$ cat config.mk
export PLATFORM = ihp-sg13g2
export DESIGN_NAME = seq_divider
export DESIGN_NICKNAME = d
export VERILOG_FILES = /design/src/rtl/div_pkg.sv /design/src/rtl/div_step.sv /design/src/rtl/seq_divider.sv
export SDC_FILE = /design/constraint.sdc
export NUM_CORES = 1
export LEC_CHECK = 0
export ABC_AREA = 1
export BUFFER_PORTS_ARGS = -buffer_cell sg13g2_buf_2
export CELL_PAD_IN_SITES_DETAIL_PLACEMENT = 0
export CELL_PAD_IN_SITES_GLOBAL_PLACEMENT = 1
export CORE_MARGIN = 20
export CORE_UTILIZATION = 31
export DETAILED_ROUTE_END_ITERATION = 10
export PLACE_DENSITY = 0.57
export RECOVER_POWER = 100
export SYNTH_ARGS = -nofsm -noshare
export SYNTH_HDL_FRONTEND = slang
export SYNTH_HIERARCHICAL = 1
export SYNTH_SLANG_ARGS = --single-unit
$ cat constraint.sdc
create_clock -name clk -period 2.04 [get_ports clk]
set_clock_uncertainty 0.05 [all_clocks]
set_input_delay 0.102 -clock clk [delete_from_list [all_inputs] [get_ports clk]]
set_output_delay 0.102 -clock clk [all_outputs]
set_load 0.01 [all_outputs]
$ cat src/rtl/div_pkg.sv
`default_nettype none
// ============================================================================
// Module  : div_pkg
// Brief   : Shared types and constants for the sequential restoring divider.
//           SEQ_DIVIDER_SIGNED_EN adds the FIXUP state for two's-complement mode.
// Revision: 1.0 - initial release
// ============================================================================
package div_pkg;

    localparam int          c_default_width = 8;
    localparam logic [63:0] c_dbz_quotient  = '1;

`ifdef SEQ_DIVIDER_SIGNED_EN
    typedef enum logic [1:0] {
        IDLE  = 2'd0,
        CALC  = 2'd1,
        DONE  = 2'd2,
        FIXUP = 2'd3
    } div_state_t;
`else
    typedef enum logic [1:0] {
        IDLE  = 2'd0,
        CALC  = 2'd1,
        DONE  = 2'd2
    } div_state_t;
`endif

endpackage
`default_nettype wire

$ cat src/rtl/div_step.sv
`default_nettype none
// ============================================================================
// Module  : div_step
// Brief   : One combinational radix-2 restoring step: shift, trial subtract,
//           select partial remainder and append the quotient bit.
// Revision: 1.0 - initial release
// ============================================================================
module div_step
    import div_pkg::*;
#(
    parameter int WIDTH = c_default_width
) (
    input  logic [WIDTH-1:0] i_rem,
    input  logic [WIDTH-1:0] i_shreg,
    input  logic [WIDTH-1:0] i_divisor,
    output logic [WIDTH-1:0] o_rem_next,
    output logic [WIDTH-1:0] o_shreg_next
);

    logic [WIDTH:0] w_shifted;
    logic [WIDTH:0] w_trial;

    // rem < divisor always holds, so the WIDTH+1 bit difference cannot overflow
    // and its MSB is a true sign bit.
    assign w_shifted    = {i_rem, i_shreg[WIDTH-1]};
    assign w_trial      = w_shifted - {1'b0, i_divisor};
    assign o_rem_next   = w_trial[WIDTH] ? w_shifted[WIDTH-1:0] : w_trial[WIDTH-1:0];
    assign o_shreg_next = {i_shreg[WIDTH-2:0], ~w_trial[WIDTH]};

endmodule
`default_nettype wire

$ cat src/rtl/seq_divider.sv
`default_nettype none
// ============================================================================
// Module  : seq_divider
// Brief   : Multi-cycle radix-2 restoring divider, one quotient bit per clock.
//           Define SEQ_DIVIDER_SIGNED_EN for two's-complement operands.
// Revision: 1.0 - initial release
// ============================================================================
module seq_divider
    import div_pkg::*;
#(
    parameter int WIDTH = c_default_width
) (
    input  logic             clk,
    input  logic             rst,
    input  logic             start,
    input  logic [WIDTH-1:0] dividend,
    input  logic [WIDTH-1:0] divisor,
    output logic             busy,
    output logic             done,
    output logic [WIDTH-1:0] quotient,
    output logic [WIDTH-1:0] remainder,
    output logic             div_by_zero
);

    localparam int              c_cnt_w = $clog2(WIDTH + 1);
    localparam logic [WIDTH-1:0] c_dbz_q = c_dbz_quotient[WIDTH-1:0];

    div_state_t         r_state;
    logic [c_cnt_w-1:0] r_count;
    logic [WIDTH-1:0]   r_rem;
    logic [WIDTH-1:0]   r_shreg;
    logic [WIDTH-1:0]   r_divisor;
    logic [WIDTH-1:0]   w_rem_next;
    logic [WIDTH-1:0]   w_shreg_next;
    logic [WIDTH-1:0]   w_dividend_mag;
    logic [WIDTH-1:0]   w_divisor_mag;

`ifdef SEQ_DIVIDER_SIGNED_EN
    logic r_q_neg;
    logic r_r_neg;

    assign w_dividend_mag = dividend[WIDTH-1] ? -dividend : dividend;
    assign w_divisor_mag  = divisor[WIDTH-1]  ? -divisor  : divisor;
`else
    assign w_dividend_mag = dividend;
    assign w_divisor_mag  = divisor;
`endif

    div_step #(
        .WIDTH        (WIDTH)
    ) u_div_step (
        .i_rem        (r_rem),
        .i_shreg      (r_shreg),
        .i_divisor    (r_divisor),
        .o_rem_next   (w_rem_next),
        .o_shreg_next (w_shreg_next)
    );

    always_ff @(posedge clk or posedge rst) begin
        if (rst) begin
            r_state     <= IDLE;
            r_count     <= '0;
            r_rem       <= '0;
            r_shreg     <= '0;
            r_divisor   <= '0;
            busy        <= 1'b0;
            done        <= 1'b0;
            quotient    <= '0;
            remainder   <= '0;
            div_by_zero <= 1'b0;
`ifdef SEQ_DIVIDER_SIGNED_EN
            r_q_neg     <= 1'b0;
            r_r_neg     <= 1'b0;
`endif
        end else begin
            case (r_state)
                IDLE, DONE: begin
                    done <= 1'b0;
                    if (start) begin
                        if (divisor == '0) begin
                            // Division by zero skips CALC and answers next cycle.
                            quotient    <= c_dbz_q;
                            remainder   <= dividend;
                            div_by_zero <= 1'b1;
                            done        <= 1'b1;
                            busy        <= 1'b0;
                            r_state     <= DONE;
                        end else begin
                            div_by_zero <= 1'b0;
                            busy        <= 1'b1;
                            r_count     <= c_cnt_w'(WIDTH);
                            r_rem       <= '0;
                            r_shreg     <= w_dividend_mag;
                            r_divisor   <= w_divisor_mag;
`ifdef SEQ_DIVIDER_SIGNED_EN
                            r_q_neg     <= dividend[WIDTH-1] ^ divisor[WIDTH-1];
                            r_r_neg     <= dividend[WIDTH-1];
`endif
                            r_state     <= CALC;
                        end
                    end else begin
                        r_state <= IDLE;
                    end
                end
                CALC: begin
                    r_rem   <= w_rem_next;
                    r_shreg <= w_shreg_next;
                    r_count <= r_count - c_cnt_w'(1);
                    if (r_count == c_cnt_w'(1)) begin
`ifdef SEQ_DIVIDER_SIGNED_EN
                        r_state   <= FIXUP;
`else
                        quotient  <= w_shreg_next;
                        remainder <= w_rem_next;
                        done      <= 1'b1;
                        busy      <= 1'b0;
                        r_state   <= DONE;
`endif
                    end
                end
`ifdef SEQ_DIVIDER_SIGNED_EN
                FIXUP: begin
                    // Truncation toward zero: remainder follows the dividend's sign.
                    quotient  <= r_q_neg ? -r_shreg : r_shreg;
                    remainder <= r_r_neg ? -r_rem   : r_rem;
                    done      <= 1'b1;
                    busy      <= 1'b0;
                    r_state   <= DONE;
                end
`endif
                default: begin
                    r_state <= IDLE;
                end
            endcase
        end
    end

endmodule
`default_nettype wire
Word level (Yosys, flattened, before mapping)
Cells that the tools add are included.

cells by class
  equal/unequal tests = 7
  reduce and logical (&&, ||, !) cells = 10
  add/sub/neg operators = 2
  bitwise gates (word level) = 2
  multiplexer cells = 30

operators by type and width
  kind                   count
  $mux W8                11
  $pmux W8 S2            4
  $reduce_and A3 Y1      3
  $sub A9 B8 Y9          1
  $logic_not A8 Y1       1
  $mux W4                2
  $ne A2 B2 Y1 const B   4
  $pmux W4 S2            1
  $mux W1                6
  $mux W2                3
  $eq A4 B1 Y1 const B   1
  $pmux W1 S2            2
  $pmux W2 S2            1
  $reduce_and A2 Y1      2
  $reduce_and A4 Y1      1
  $sub A4 B1 Y4 const B  1
  $eq A2 B1 Y1 const B   1
  $eq A2 B2 Y1 const B   1
  $logic_not A2 Y1       1
  $not A1 Y1             2
  $reduce_bool A2 Y1     1
  $reduce_or A2 Y1       1

storage, ports and cells
  register bits after elaboration = 49
  output and inout port bits = 19
  word-level logic and storage cells = 61

Depth between registers and ports, before layout
Gate-level depths: netlist of the first run.

  word-level depth = 4
  gate-level depth with buffers = 21
  depth with buffers taken out = 20

By module
Netlist of the first run, hierarchy kept.

by module, submodules not included
  module       instances  area an instance (um2)  cells each
  seq_divider  1          4280.2                  273
  div_step     1          752.9                   80

Worst setup path after synthesis of the first run
No wires, ideal clock.

  path type = reg2reg
  from = register r_divisor[0]
  to = register remainder[4]
  data arrival time = 1404 ps
  slack = 470 ps
  path buffers = 1
  period minus slack after synthesis = 1570 ps
  required time = 1874 ps
  cell stages (with the launch flop) = 21
  path through = dfrbpq_1 > inv_2 > nor2_2 > o21ai_1 > nand2_1 > nand2_2 > nand2_2 > nand2_2 > nand2_2 > nand3_1 > nand3_1 > nand2_2 > nand3_1 > nand2_2 > buf_8 > nand2_2 > o21ai_1 > nand2_1 > o21ai_1 > nand2_2 > nand2_2

between the ends
  cells in the longest elaborated chain, start to end = 4

ends and longest elaborated chain
  element                 line                text
  start, declared         seq_divider.sv:32   logic [WIDTH-1:0] r_divisor;
  start signal, assigned  seq_divider.sv:94   r_divisor <= w_divisor_mag;
  $sub A9 B8 Y9           div_step.sv:26      assign w_trial = w_shifted - {1'b0, i_divisor};
  $mux W8                 div_step.sv:27      assign o_rem_next = w_trial[WIDTH] ? w_shifted[WIDTH-1:0] : w_trial[WIDTH-1:0];
  via w_rem_next[4]       seq_divider.sv:33   logic [WIDTH-1:0] w_rem_next;
  $mux W8                 seq_divider.sv:109  if (r_count == c_cnt_w'(1)) begin
  $pmux W8 S2             seq_divider.sv:76   case (r_state)
  end signal, assigned    seq_divider.sv:83   remainder <= dividend;
  end signal, assigned    seq_divider.sv:114  remainder <= w_rem_next;
  end, declared           seq_divider.sv:21   output logic [WIDTH-1:0] remainder,

The timed path passes the listed nets, and every way through them passes these cells. The select of a mux whose other input is x is not followed.
A chain may end at the register's enable or synchronous reset.

Final worst setup path of the first run
  from = register r_rem[0]
  to = register remainder[6]

between the ends
  cells in the longest elaborated chain, start to end = 4

ends and longest elaborated chain
  element                 line                text
  start, declared         seq_divider.sv:30   logic [WIDTH-1:0] r_rem;
  start signal, assigned  seq_divider.sv:106  r_rem <= w_rem_next;
  $sub A9 B8 Y9           div_step.sv:26
  $mux W8                 div_step.sv:27
  via w_rem_next[6]       seq_divider.sv:33
  $mux W8                 seq_divider.sv:109
  $pmux W8 S2             seq_divider.sv:76

The timed path passes the listed nets, and every way through them passes these cells. The select of a mux whose other input is x is not followed.

==> impl_metrics.yaml, run 1 <==
cts:
  clk_path_buf_depth: 2
  cts_root_buffer: "buf_4"
  cts_sinks: 49
  htreeDepth: 3
  cts_buffers: 9
  insertion_delay_ns: 0.24
  path_clk_slew_ns: 0.05
  cts_tree: "done"
setup_path:
  crit_required_ns: 2.11
  crit_top_cell: "nand2_2"
  cp.arrival_ns: 1.90
  setup.worst_path.start_class: "flop"
  slowest_stage: "dfrbpq_1"
  critical_path_class: "reg2reg"
  worstPathMaxFanout: 5
  endpoint_kind: "flop"
  cp_cell_sequence: "nor2_2 -> o21ai_1 -> nand2_1 -> nand2_2 -> nand2_2 -> nand2_2 -> nand2_2 -> nand3_1 -> nand3_1 -> nand2_2 -> nand2_2 -> nand2_1 -> nand2_2 -> buf_1 -> o21ai_1 -> nand2_1 -> o21ai_1 -> nand2_2 -> nand2_1"
  cp_slowest_stage_delay_ns: 0.23
sta:
  maxSlewViolCount: 0
  hold_ws_ns: 0.0226
  worst_slew_pin_slew_ns: 0.306
  setup_viol: 0
  period_needed_ns: 1.83
  setup_tns_ns: 0
  max_freq_mhz: 547
  rsz0062_at_grt: "no"
  fin_crit_sh_pct: 89.6
  hold_viol: 0
  slew_headroom_pct: 87.8
  drv_fanout: 0
placed_design:
  dp.cells: 400
  post-dp-hpwl_um: 7340
  placed_area_um2: 5390
  place_congestion: 0.495
  port_buffers: 37
yosys:
  yosys_warnings: 4
  syn-instance-count: 353
  synthesis.area_um2: 5030
  synth_seq_cells: 49
  synth.avg_cell_area_um2: 14.3
  yosysSeqAreaShare_pct: 47.7
  synth.area.top_cells: "dfrbpq_1 (48%), nand2_1 (11%), nand2_2 (6.9%)"
  yosysTopAreaCellShare_pct: 47.7
  ys_types: 23
  syn_nets: 372
  synth_top_area_cell: "dfrbpq_1"
drt:
  post_drt_wl_per_cell_um: 21.5
  drt_iter0_drc: 49
  drt_pass1_iterations: 4
  ant_nets: 0
  vias_per_cell: 5.19
  drc: 0
  num_vias: 2226
  routed_wl_um: 9240
floorplan:
  core-area_um2: 15900
  boundaryPins: 38
  row_count: 33
  die_h_um: 167
  die_w_um: 167
  start_util_pct: 31.7
  dieArea_um2: 28000
  tapCellCount: 0
cells_and_area:
  insertedDiodeCount: 0
  final_common_cell: "nand2_1"
  finalInstanceArea_um2: 5640
  drive_gt1_share_pct: 13.8
  fin_cells: 429
  finalNetCount: 443
  final_cell_mix: "nand2_1 (81), buf_1 (53), dfrbpq_1 (49)"
  area_growth_pct: 12.0
global_routing:
  grt_pass1_wl_um: 15100
  antenna_found_initial: 0
  grt_overflow: 0
  grt_usage_pct: 4.75
  grt_max_degree: 9
  grt_pass1_vias: 2412
pwr:
  leakage_uw: 0.653
  powerDensity_nw_per_um2: 787
  ir_drop_mv: 14.9
  power_uw: 4440
outcome:
  status: "completed"
job:
  maxCapViolCount: 0
worst_hold_path:
  hold_path.class: "in2reg"
## power breakdown
| group | switching [uW] | internal [uW] |
|---|---|---|
| registers | 206 | 1960 |
| logic | 1080 | 792 |
| clock network | 229 | 173 |
| total | 1510 | 2920 |
## per-layer routing
layer	routed length (um)	part of all wire (%)	up-vias	global-route usage (%)
Metal1	-	-	1272	-
Metal5	0	0	-	0
Metal4	24	0.26	0	0
Metal2	4770	52	948	11.3
Metal3	4440	48	6	8.04
## critical path: cells and delay by family (launching register included)
kind	cells	cell delay, ns
flip-flops	1	0.23
buffers and inverters	1	0.11
AO/OA/AOI/OAI	3	0.31
AND/OR/NAND/NOR	15	1.01
## cells in the mapped netlist, drive strengths merged
| cell | number |
|---|---|
| a21o | 1 |
| a21oi | 14 |
| a22oi | 1 |
| buf | 19 |
| dfrbpq | 49 |
| inv | 36 |
| nand2 | 105 |
| nand2b | 5 |
| nand3 | 6 |
| nand3b | 8 |
| nor2 | 45 |
| nor2b | 18 |
| nor3 | 9 |
| o21ai | 26 |
| xnor2 | 10 |
| xor2 | 1 |
## state kept, by name, summed over array words and instances (netlist names)
| name | cells |
|---|---|
| remainder | 8 |
| r_rem | 8 |
| r_count | 4 |
| done | 1 |
| r_shreg | 8 |
| r_state | 2 |
| div_by_zero | 1 |
| busy | 1 |
| r_divisor | 8 |
| quotient | 8 |
## worst paths after layout
| path | slack [ns] | depth (start not counted) | from | to |
|---|---|---|---|---|
| worst max-delay path | 0.21 | 19 | r_rem[0]$_DFFE_PP0P_ | remainder[6]$_DFFE_PP0P_ |
| worst min-delay path | 0.02 | 3 | start | div_by_zero$_DFFE_PP0P_ |
| worst max register to register | 0.21 | 19 | r_rem[0]$_DFFE_PP0P_ | remainder[6]$_DFFE_PP0P_ |
| worst min register to register | 0.24 | 2 | remainder[2]$_DFFE_PP0P_ | remainder[2]$_DFFE_PP0P_ |
| max in group asynchronous | 1.25 | 4 | rst | r_rem[4]$_DFFE_PP0P_ |
| min in group asynchronous | 0.17 | 2 | rst | r_shreg[1]$_DFFE_PP0P_ |
## per-stage QoR
step	util, %	worst slack (ns)
3_5_place_dp	34.0	0.166
4_1_cts	35.8	0.142
5_1_grt	35.5	0.00582
2_1_floorplan	-	0.470
6_report	35.5	0.212
3_3_place_gp	34.0	0.210
## what timing repair did
item	in CTS	in global routing
hold buffers	8	0
hold endpoints to repair	8	0
setup buffers	0	5
setup endpoints to repair	0	4
resized for setup	0	1
## kinds of logic (layout without fill, tap and decap cells)
logic type | count (synthesis) | count (layout) | synth area share [%]
flops | 49 | 49 | 47.7
buf+inv | 55 | 131 | 7.93
compound gates | 42 | 42 | 7.68
simple gates | 196 | 196 | 33.5
xor+xnor | 11 | 11 | 3.17
## layout make-up
| class | instances | area (um^2) |
|---|---|---|
| repair buffers | 79 | 679 |
| multi-input cells | 249 | 2190 |
| clock inverters | 7 | 38.1 |
| flip-flops and latches | 49 | 2400 |
| clock buffers | 9 | 131 |
| inverters | 36 | 205 |
| fillers | 1091 | 10200 |
No activity file was read; power rests on OpenSTA's default activity.
==> inputs of run 2 (changes only) <==
--- a/config.mk
+++ b/config.mk
@@ -12,6 +12,7 @@
 export CORE_MARGIN = 20
 export CORE_UTILIZATION = 31
 export DETAILED_ROUTE_END_ITERATION = 10
+export MAX_ROUTING_LAYER = Metal4
 export PLACE_DENSITY = 0.57
 export RECOVER_POWER = 100
 export SYNTH_ARGS = -nofsm -noshare
==> run 2 against run 1 <==
Against the previous run:
- final cell count unchanged
- total power decreased by 0.16%
- worst setup slack better by 0.00053 ns
- sequential power is essentially flat
==> impl_metrics.yaml, run 2 (synthesized netlist as in run 1, its figures left out) <==
setup_path:
  cp.arrival_ns: 1.90
  path_depth: 19
  r2r_cells: 19
  worstPathMaxFanout: 5
  startpoint: "r_rem[0]$_DFFE_PP0P_"
  slowest_stage: "dfrbpq_1"
  cp_slowest_stage_delay_ns: 0.23
  critical_path_class: "reg2reg"
  endpoint_kind: "flop"
  cp_cell_sequence: "nor2_2 -> o21ai_1 -> nand2_1 -> nand2_2 -> nand2_2 -> nand2_2 -> nand2_2 -> nand3_1 -> nand3_1 -> nand2_2 -> nand3_1 -> nand2_2 -> buf_1 -> nand2_1 -> o21ai_1 -> nand2_1 -> o21ai_1 -> nand2_2 -> nand2_2"
  setup.worst_path.start_class: "flop"
  timing.rr.start: "r_rem[0]$_DFFE_PP0P_"
  crit_buf_inv: 1
  r2r_slack_ns: 0.21
  crit_end: "remainder[7]$_DFFE_PP0P_"
  crit_top_cell: "nand2_2"
  crit_required_ns: 2.11
  cp_top_family: "simple AND/OR/NAND/NOR gates"
  r2r_end: "remainder[7]$_DFFE_PP0P_"
sta:
  setup_tns_ns: 0
  worst_slack_ns: 0.213
  rsz0062_at_grt: "no"
  maxSlewViolCount: 0
  drv_fanout: 0
  slew_headroom_pct: 87.8
  hold_viol: 0
  worst_slew_pin_slew_ns: 0.306
  fin_crit_sh_pct: 89.6
  period_needed_ns: 1.83
  setup_viol: 0
  max_freq_mhz: 547
pwr:
  leakage_uw: 0.653
  powerDensity_nw_per_um2: 785
  ir_drop_mv: 15.0
drt:
  num_vias: 2247
  post_drt_wl_per_cell_um: 21.5
  routed_wl_um: 9230
  ant_nets: 0
  drc: 0
  drt_pass1_iterations: 4
  drt_iter0_drc: 61
  vias_per_cell: 5.24
cts:
  path_clk_slew_ns: 0.05
  cts_root_buffer: "buf_4"
  insertion_delay_ns: 0.24
  htreeDepth: 3
  clk_path_buf_depth: 2
  cts_sinks: 49
  cts_tree: "done"
  cts_buffers: 9
floorplan:
  start_util_pct: 31.7
  tapCellCount: 0
  row_count: 33
  die_h_um: 167
  dieArea_um2: 28000
  core-area_um2: 15900
  die_w_um: 167
  boundaryPins: 38
global_routing:
  antenna_found_initial: 0
  grt_usage_pct: 6.61
  grt_pass1_wl_um: 15100
  grt_max_degree: 9
  grt_overflow: 0
  grt_pass1_vias: 2436
worst_hold_path:
  holdPathStages: 3
  hold_path.class: "in2reg"
job:
  maxCapViolCount: 0
cells_and_area:
  area_growth_pct: 12.0
  finalNetCount: 443
  final_cell_mix: "nand2_1 (81), buf_1 (53), dfrbpq_1 (49)"
  final_common_cell: "nand2_1"
  drive_gt1_share_pct: 13.8
  insertedDiodeCount: 0
placed_design:
  post-dp-hpwl_um: 7340
  pre_cts_ws_ns: 0.166
  port_buffers: 37
  place_congestion: 0.610
outcome:
  status: "completed"
run 2: cell counts in the layout (fill, tap and decap cells not counted):
Identical to the previous run, type by type.
run 2: stage by stage:
stage	util, %	cell area [um^2]	total power (uW)	cells	hold slack, ns
floorplan	-	5030	3660	353	0.151
global placement	34.0	5390	4110	400	0.227
detailed placement	34.0	5390	4120	400	0.229
CTS	35.8	5690	4540	424	0.0152
global route	35.5	5640	4830	429	0.00236
finish	35.5	5640	4430	429	0.0194
run 2: worst min-delay path by stage:
stage / endpoint / start / slack [ns]
CTS: div_by_zero$_DFFE_PP0P_ / start / 0.02
global route: div_by_zero$_DFFE_PP0P_ / start / 0.002
global placement: r_divisor[5]$_DFFE_PP0P_ / divisor[5] / 0.23
floorplan: r_divisor[0]$_DFFE_PP0P_ / divisor[0] / 0.15
finish: div_by_zero$_DFFE_PP0P_ / start / 0.02
detailed placement: r_divisor[5]$_DFFE_PP0P_ / divisor[5] / 0.23
run 2: power breakdown:
group          internal, uW  total [uW]  switching, uW
combinational           792        1870           1080
clock                   173         399            225
sequential             1960        2160            204
total                  2920        4430           1510
run 2: worst min-delay path: stages:
cell and delay (ns):
buf_2 0.06, nand2_2 0.04, a21oi_1 0.06
run 2: what timing repair did:
item / CTS / global route
hold buffers: 8 / 0
endpoints found under the hold margin: 8 / 0
setup buffers: 0 / 5
setup endpoints to repair: 0 / 4
gates resized for setup: 0 / 1
run 2: cell type report:
class                           instances  area, um^2
Clock buffer                            9         131
Clock inverter                          7        38.1
Fill cell                            1091       10200
Inverter                               36         205
Multi-Input combinational cell        249        2190
Sequential cell                        49        2400
Timing Repair Buffer                   79         679
run 2: per-layer routing:
layer | wire, um | vias to the layer above | GRT usage, % | share of wire [%]
Metal5 | 0 | - | - | 0
Metal3 | 4420 | 15 | 7.86 | 48
Metal2 | 4690 | 957 | 11.6 | 51
Metal4 | 120 | 0 | 0 | 1.3
Metal1 | - | 1275 | - | -
==> inputs of run 3 (changes only) <==
--- a/config.mk
+++ b/config.mk
@@ -6,14 +6,14 @@
 export NUM_CORES = 1
 export LEC_CHECK = 0
 export ABC_AREA = 1
-export BUFFER_PORTS_ARGS = -buffer_cell sg13g2_buf_2
 export CELL_PAD_IN_SITES_DETAIL_PLACEMENT = 0
 export CELL_PAD_IN_SITES_GLOBAL_PLACEMENT = 1
 export CORE_MARGIN = 20
 export CORE_UTILIZATION = 31
 export DETAILED_ROUTE_END_ITERATION = 10
+export DONT_BUFFER_PORTS = 1
 export MAX_ROUTING_LAYER = Metal4
-export PLACE_DENSITY = 0.57
+export PLACE_DENSITY = 0.53
 export RECOVER_POWER = 100
 export SYNTH_ARGS = -nofsm -noshare
 export SYNTH_HDL_FRONTEND = slang
==> run 3 against run 2 <==
Against the previous run:
- clock power up 1%
- clock-buffer cell count is the same
- critical path depth is the same
- maximum frequency up 0.53%
- sequential share of layout area increased by 2.3 points
==> impl_metrics.yaml, run 3 (synthesized netlist as in run 1, its figures left out) <==
cts:
  cts_root_buffer: "buf_4"
  cts_tree: "done"
  insertion_delay_ns: 0.24
  cts_sinks: 49
  htreeDepth: 3
  cts_buffers: 9
  path_clk_slew_ns: 0.05
  clk_path_buf_depth: 2
drt:
  vias_per_cell: 5.57
  num_vias: 2165
  drt_iter0_drc: 59
  drt_pass1_iterations: 4
  drc: 0
  post_drt_wl_per_cell_um: 24.4
  routed_wl_um: 9490
  ant_nets: 0
sta:
  period_needed_ns: 1.82
  fin_crit_sh_pct: 89.1
  drv_fanout: 0
  setup_viol: 0
  slew_headroom_pct: 85.2
  max_freq_mhz: 550
  rsz0062_at_grt: "no"
  worst_slew_pin_slew_ns: 0.372
  hold_viol: 0
  setup_tns_ns: 0
  maxSlewViolCount: 0
setup_path:
  crit_top_cell: "nand2_2"
  cp.arrival_ns: 1.89
  endpoint_kind: "flop"
  setup.worst_path.start_class: "flop"
  crit_required_ns: 2.12
  cp_slowest_stage_delay_ns: 0.22
  cp_cell_sequence: "nor2_2 -> o21ai_1 -> nand2_1 -> nand2_2 -> nand2_2 -> nand2_2 -> nand2_2 -> nand3_1 -> nand3_1 -> nand2_2 -> nand3_1 -> nand2_2 -> buf_4 -> nand2_2 -> o21ai_1 -> nand2_1 -> o21ai_1 -> nand2_2 -> nand2_2"
  slowest_stage: "dfrbpq_1"
  critical_path_class: "reg2reg"
  worstPathMaxFanout: 8
global_routing:
  grt_usage_pct: 6.77
  grt_max_degree: 9
  grt_pass1_wl_um: 15200
  grt_overflow: 0
  grt_pass1_vias: 2440
  antenna_found_initial: 0
floorplan:
  start_util_pct: 31.7
  core-area_um2: 15900
  row_count: 33
  die_h_um: 167
  tapCellCount: 0
  dieArea_um2: 28000
  boundaryPins: 38
  die_w_um: 167
cells_and_area:
  final_core_utilization_pct: 33.8
  fin_cells: 389
  insertedDiodeCount: 0
  area_growth_pct: 6.49
  final_common_cell: "nand2_1"
  final_cell_mix: "nand2_1 (75), dfrbpq_1 (48), inv_1 (40), nor2_1 (40), nand2_2 (30)"
  finalNetCount: 403
  drive_gt1_share_pct: 12.9
pwr:
  power_uw: 4360
  powerDensity_nw_per_um2: 814
  leakage_uw: 0.670
  ir_drop_mv: 16.9
placed_design:
  place_congestion: 0.631
  port_buffers: 0
  post-dp-hpwl_um: 7420
  dp.cells: 363
outcome:
  status: "completed"
job:
  maxCapViolCount: 0
worst_hold_path:
  hold_path.class: "in2reg"
## run 3: repair_timing
action                                 in CTS  in global routing
setup endpoints to repair                   0                  4
resized for setup                           0                  2
hold buffers                                9                  0
endpoints found under the hold margin       9                  0
setup buffers                               0                  1
## run 3: through the flow
step	hold slack, ns	instance area [um^2]	setup WS, ns
final	0.0409	5360	0.223
after CTS	0.0332	5370	0.169
after detailed placement	0.158	5050	0.195
after floorplan	0.151	5030	0.470
after global placement	0.159	5050	0.215
after global routing	0.0334	5360	0.00311
## run 3: final timing paths
path                                          start                  endpoint  slack, ns  cells after the start
max                          r_shreg[7]$_DFFE_PP0P_  remainder[6]$_DFFE_PP0P_       0.22                     19
min                                     dividend[6]  remainder[6]$_DFFE_PP0P_       0.04                      4
max reg2reg                  r_shreg[7]$_DFFE_PP0P_  remainder[6]$_DFFE_PP0P_       0.22                     19
min reg2reg                r_divisor[6]$_DFFE_PP0P_  r_divisor[6]$_DFFE_PP0P_       0.26                      2
max in group asynchronous                       rst    r_shreg[5]$_DFFE_PP0P_       1.34                      3
min in group asynchronous                       rst          busy$_DFFE_PP0P_       0.06                      1
## run 3: critical path, delay by kind of cell, from the launching register on
family | cells | cell delay (ns)
AND/OR/NAND/NOR | 15 | 1.04
AO/OA/AOI/OAI | 3 | 0.25
flip-flops | 1 | 0.22
buffers and inverters | 1 | 0.13
## run 3: layout make-up
type / instances / area, um^2
clock inverter: 7 / 38.1
clock buffer: 9 / 131
inverter: 36 / 205
sequential: 49 / 2400
multi-input combinational: 249 / 2210
timing repair buffer: 39 / 372
fill: 1077 / 10500
## run 3: power by group
| part | internal, uW | switching (uW) |
|---|---|---|
| Sequential | 1960 | 267 |
| Combinational | 718 | 1010 |
| Clock | 173 | 230 |
## run 3: layer usage
| layer | up-vias | routed length, um | global-route usage (%) | part of all wire (%) |
|---|---|---|---|---|
| Metal5 | - | 0 | - | 0 |
| Metal2 | 962 | 4520 | 10.7 | 48 |
| Metal4 | 0 | 35 | 0 | 0.37 |
| Metal1 | 1195 | - | - | - |
| Metal3 | 8 | 4940 | 8.92 | 52 |
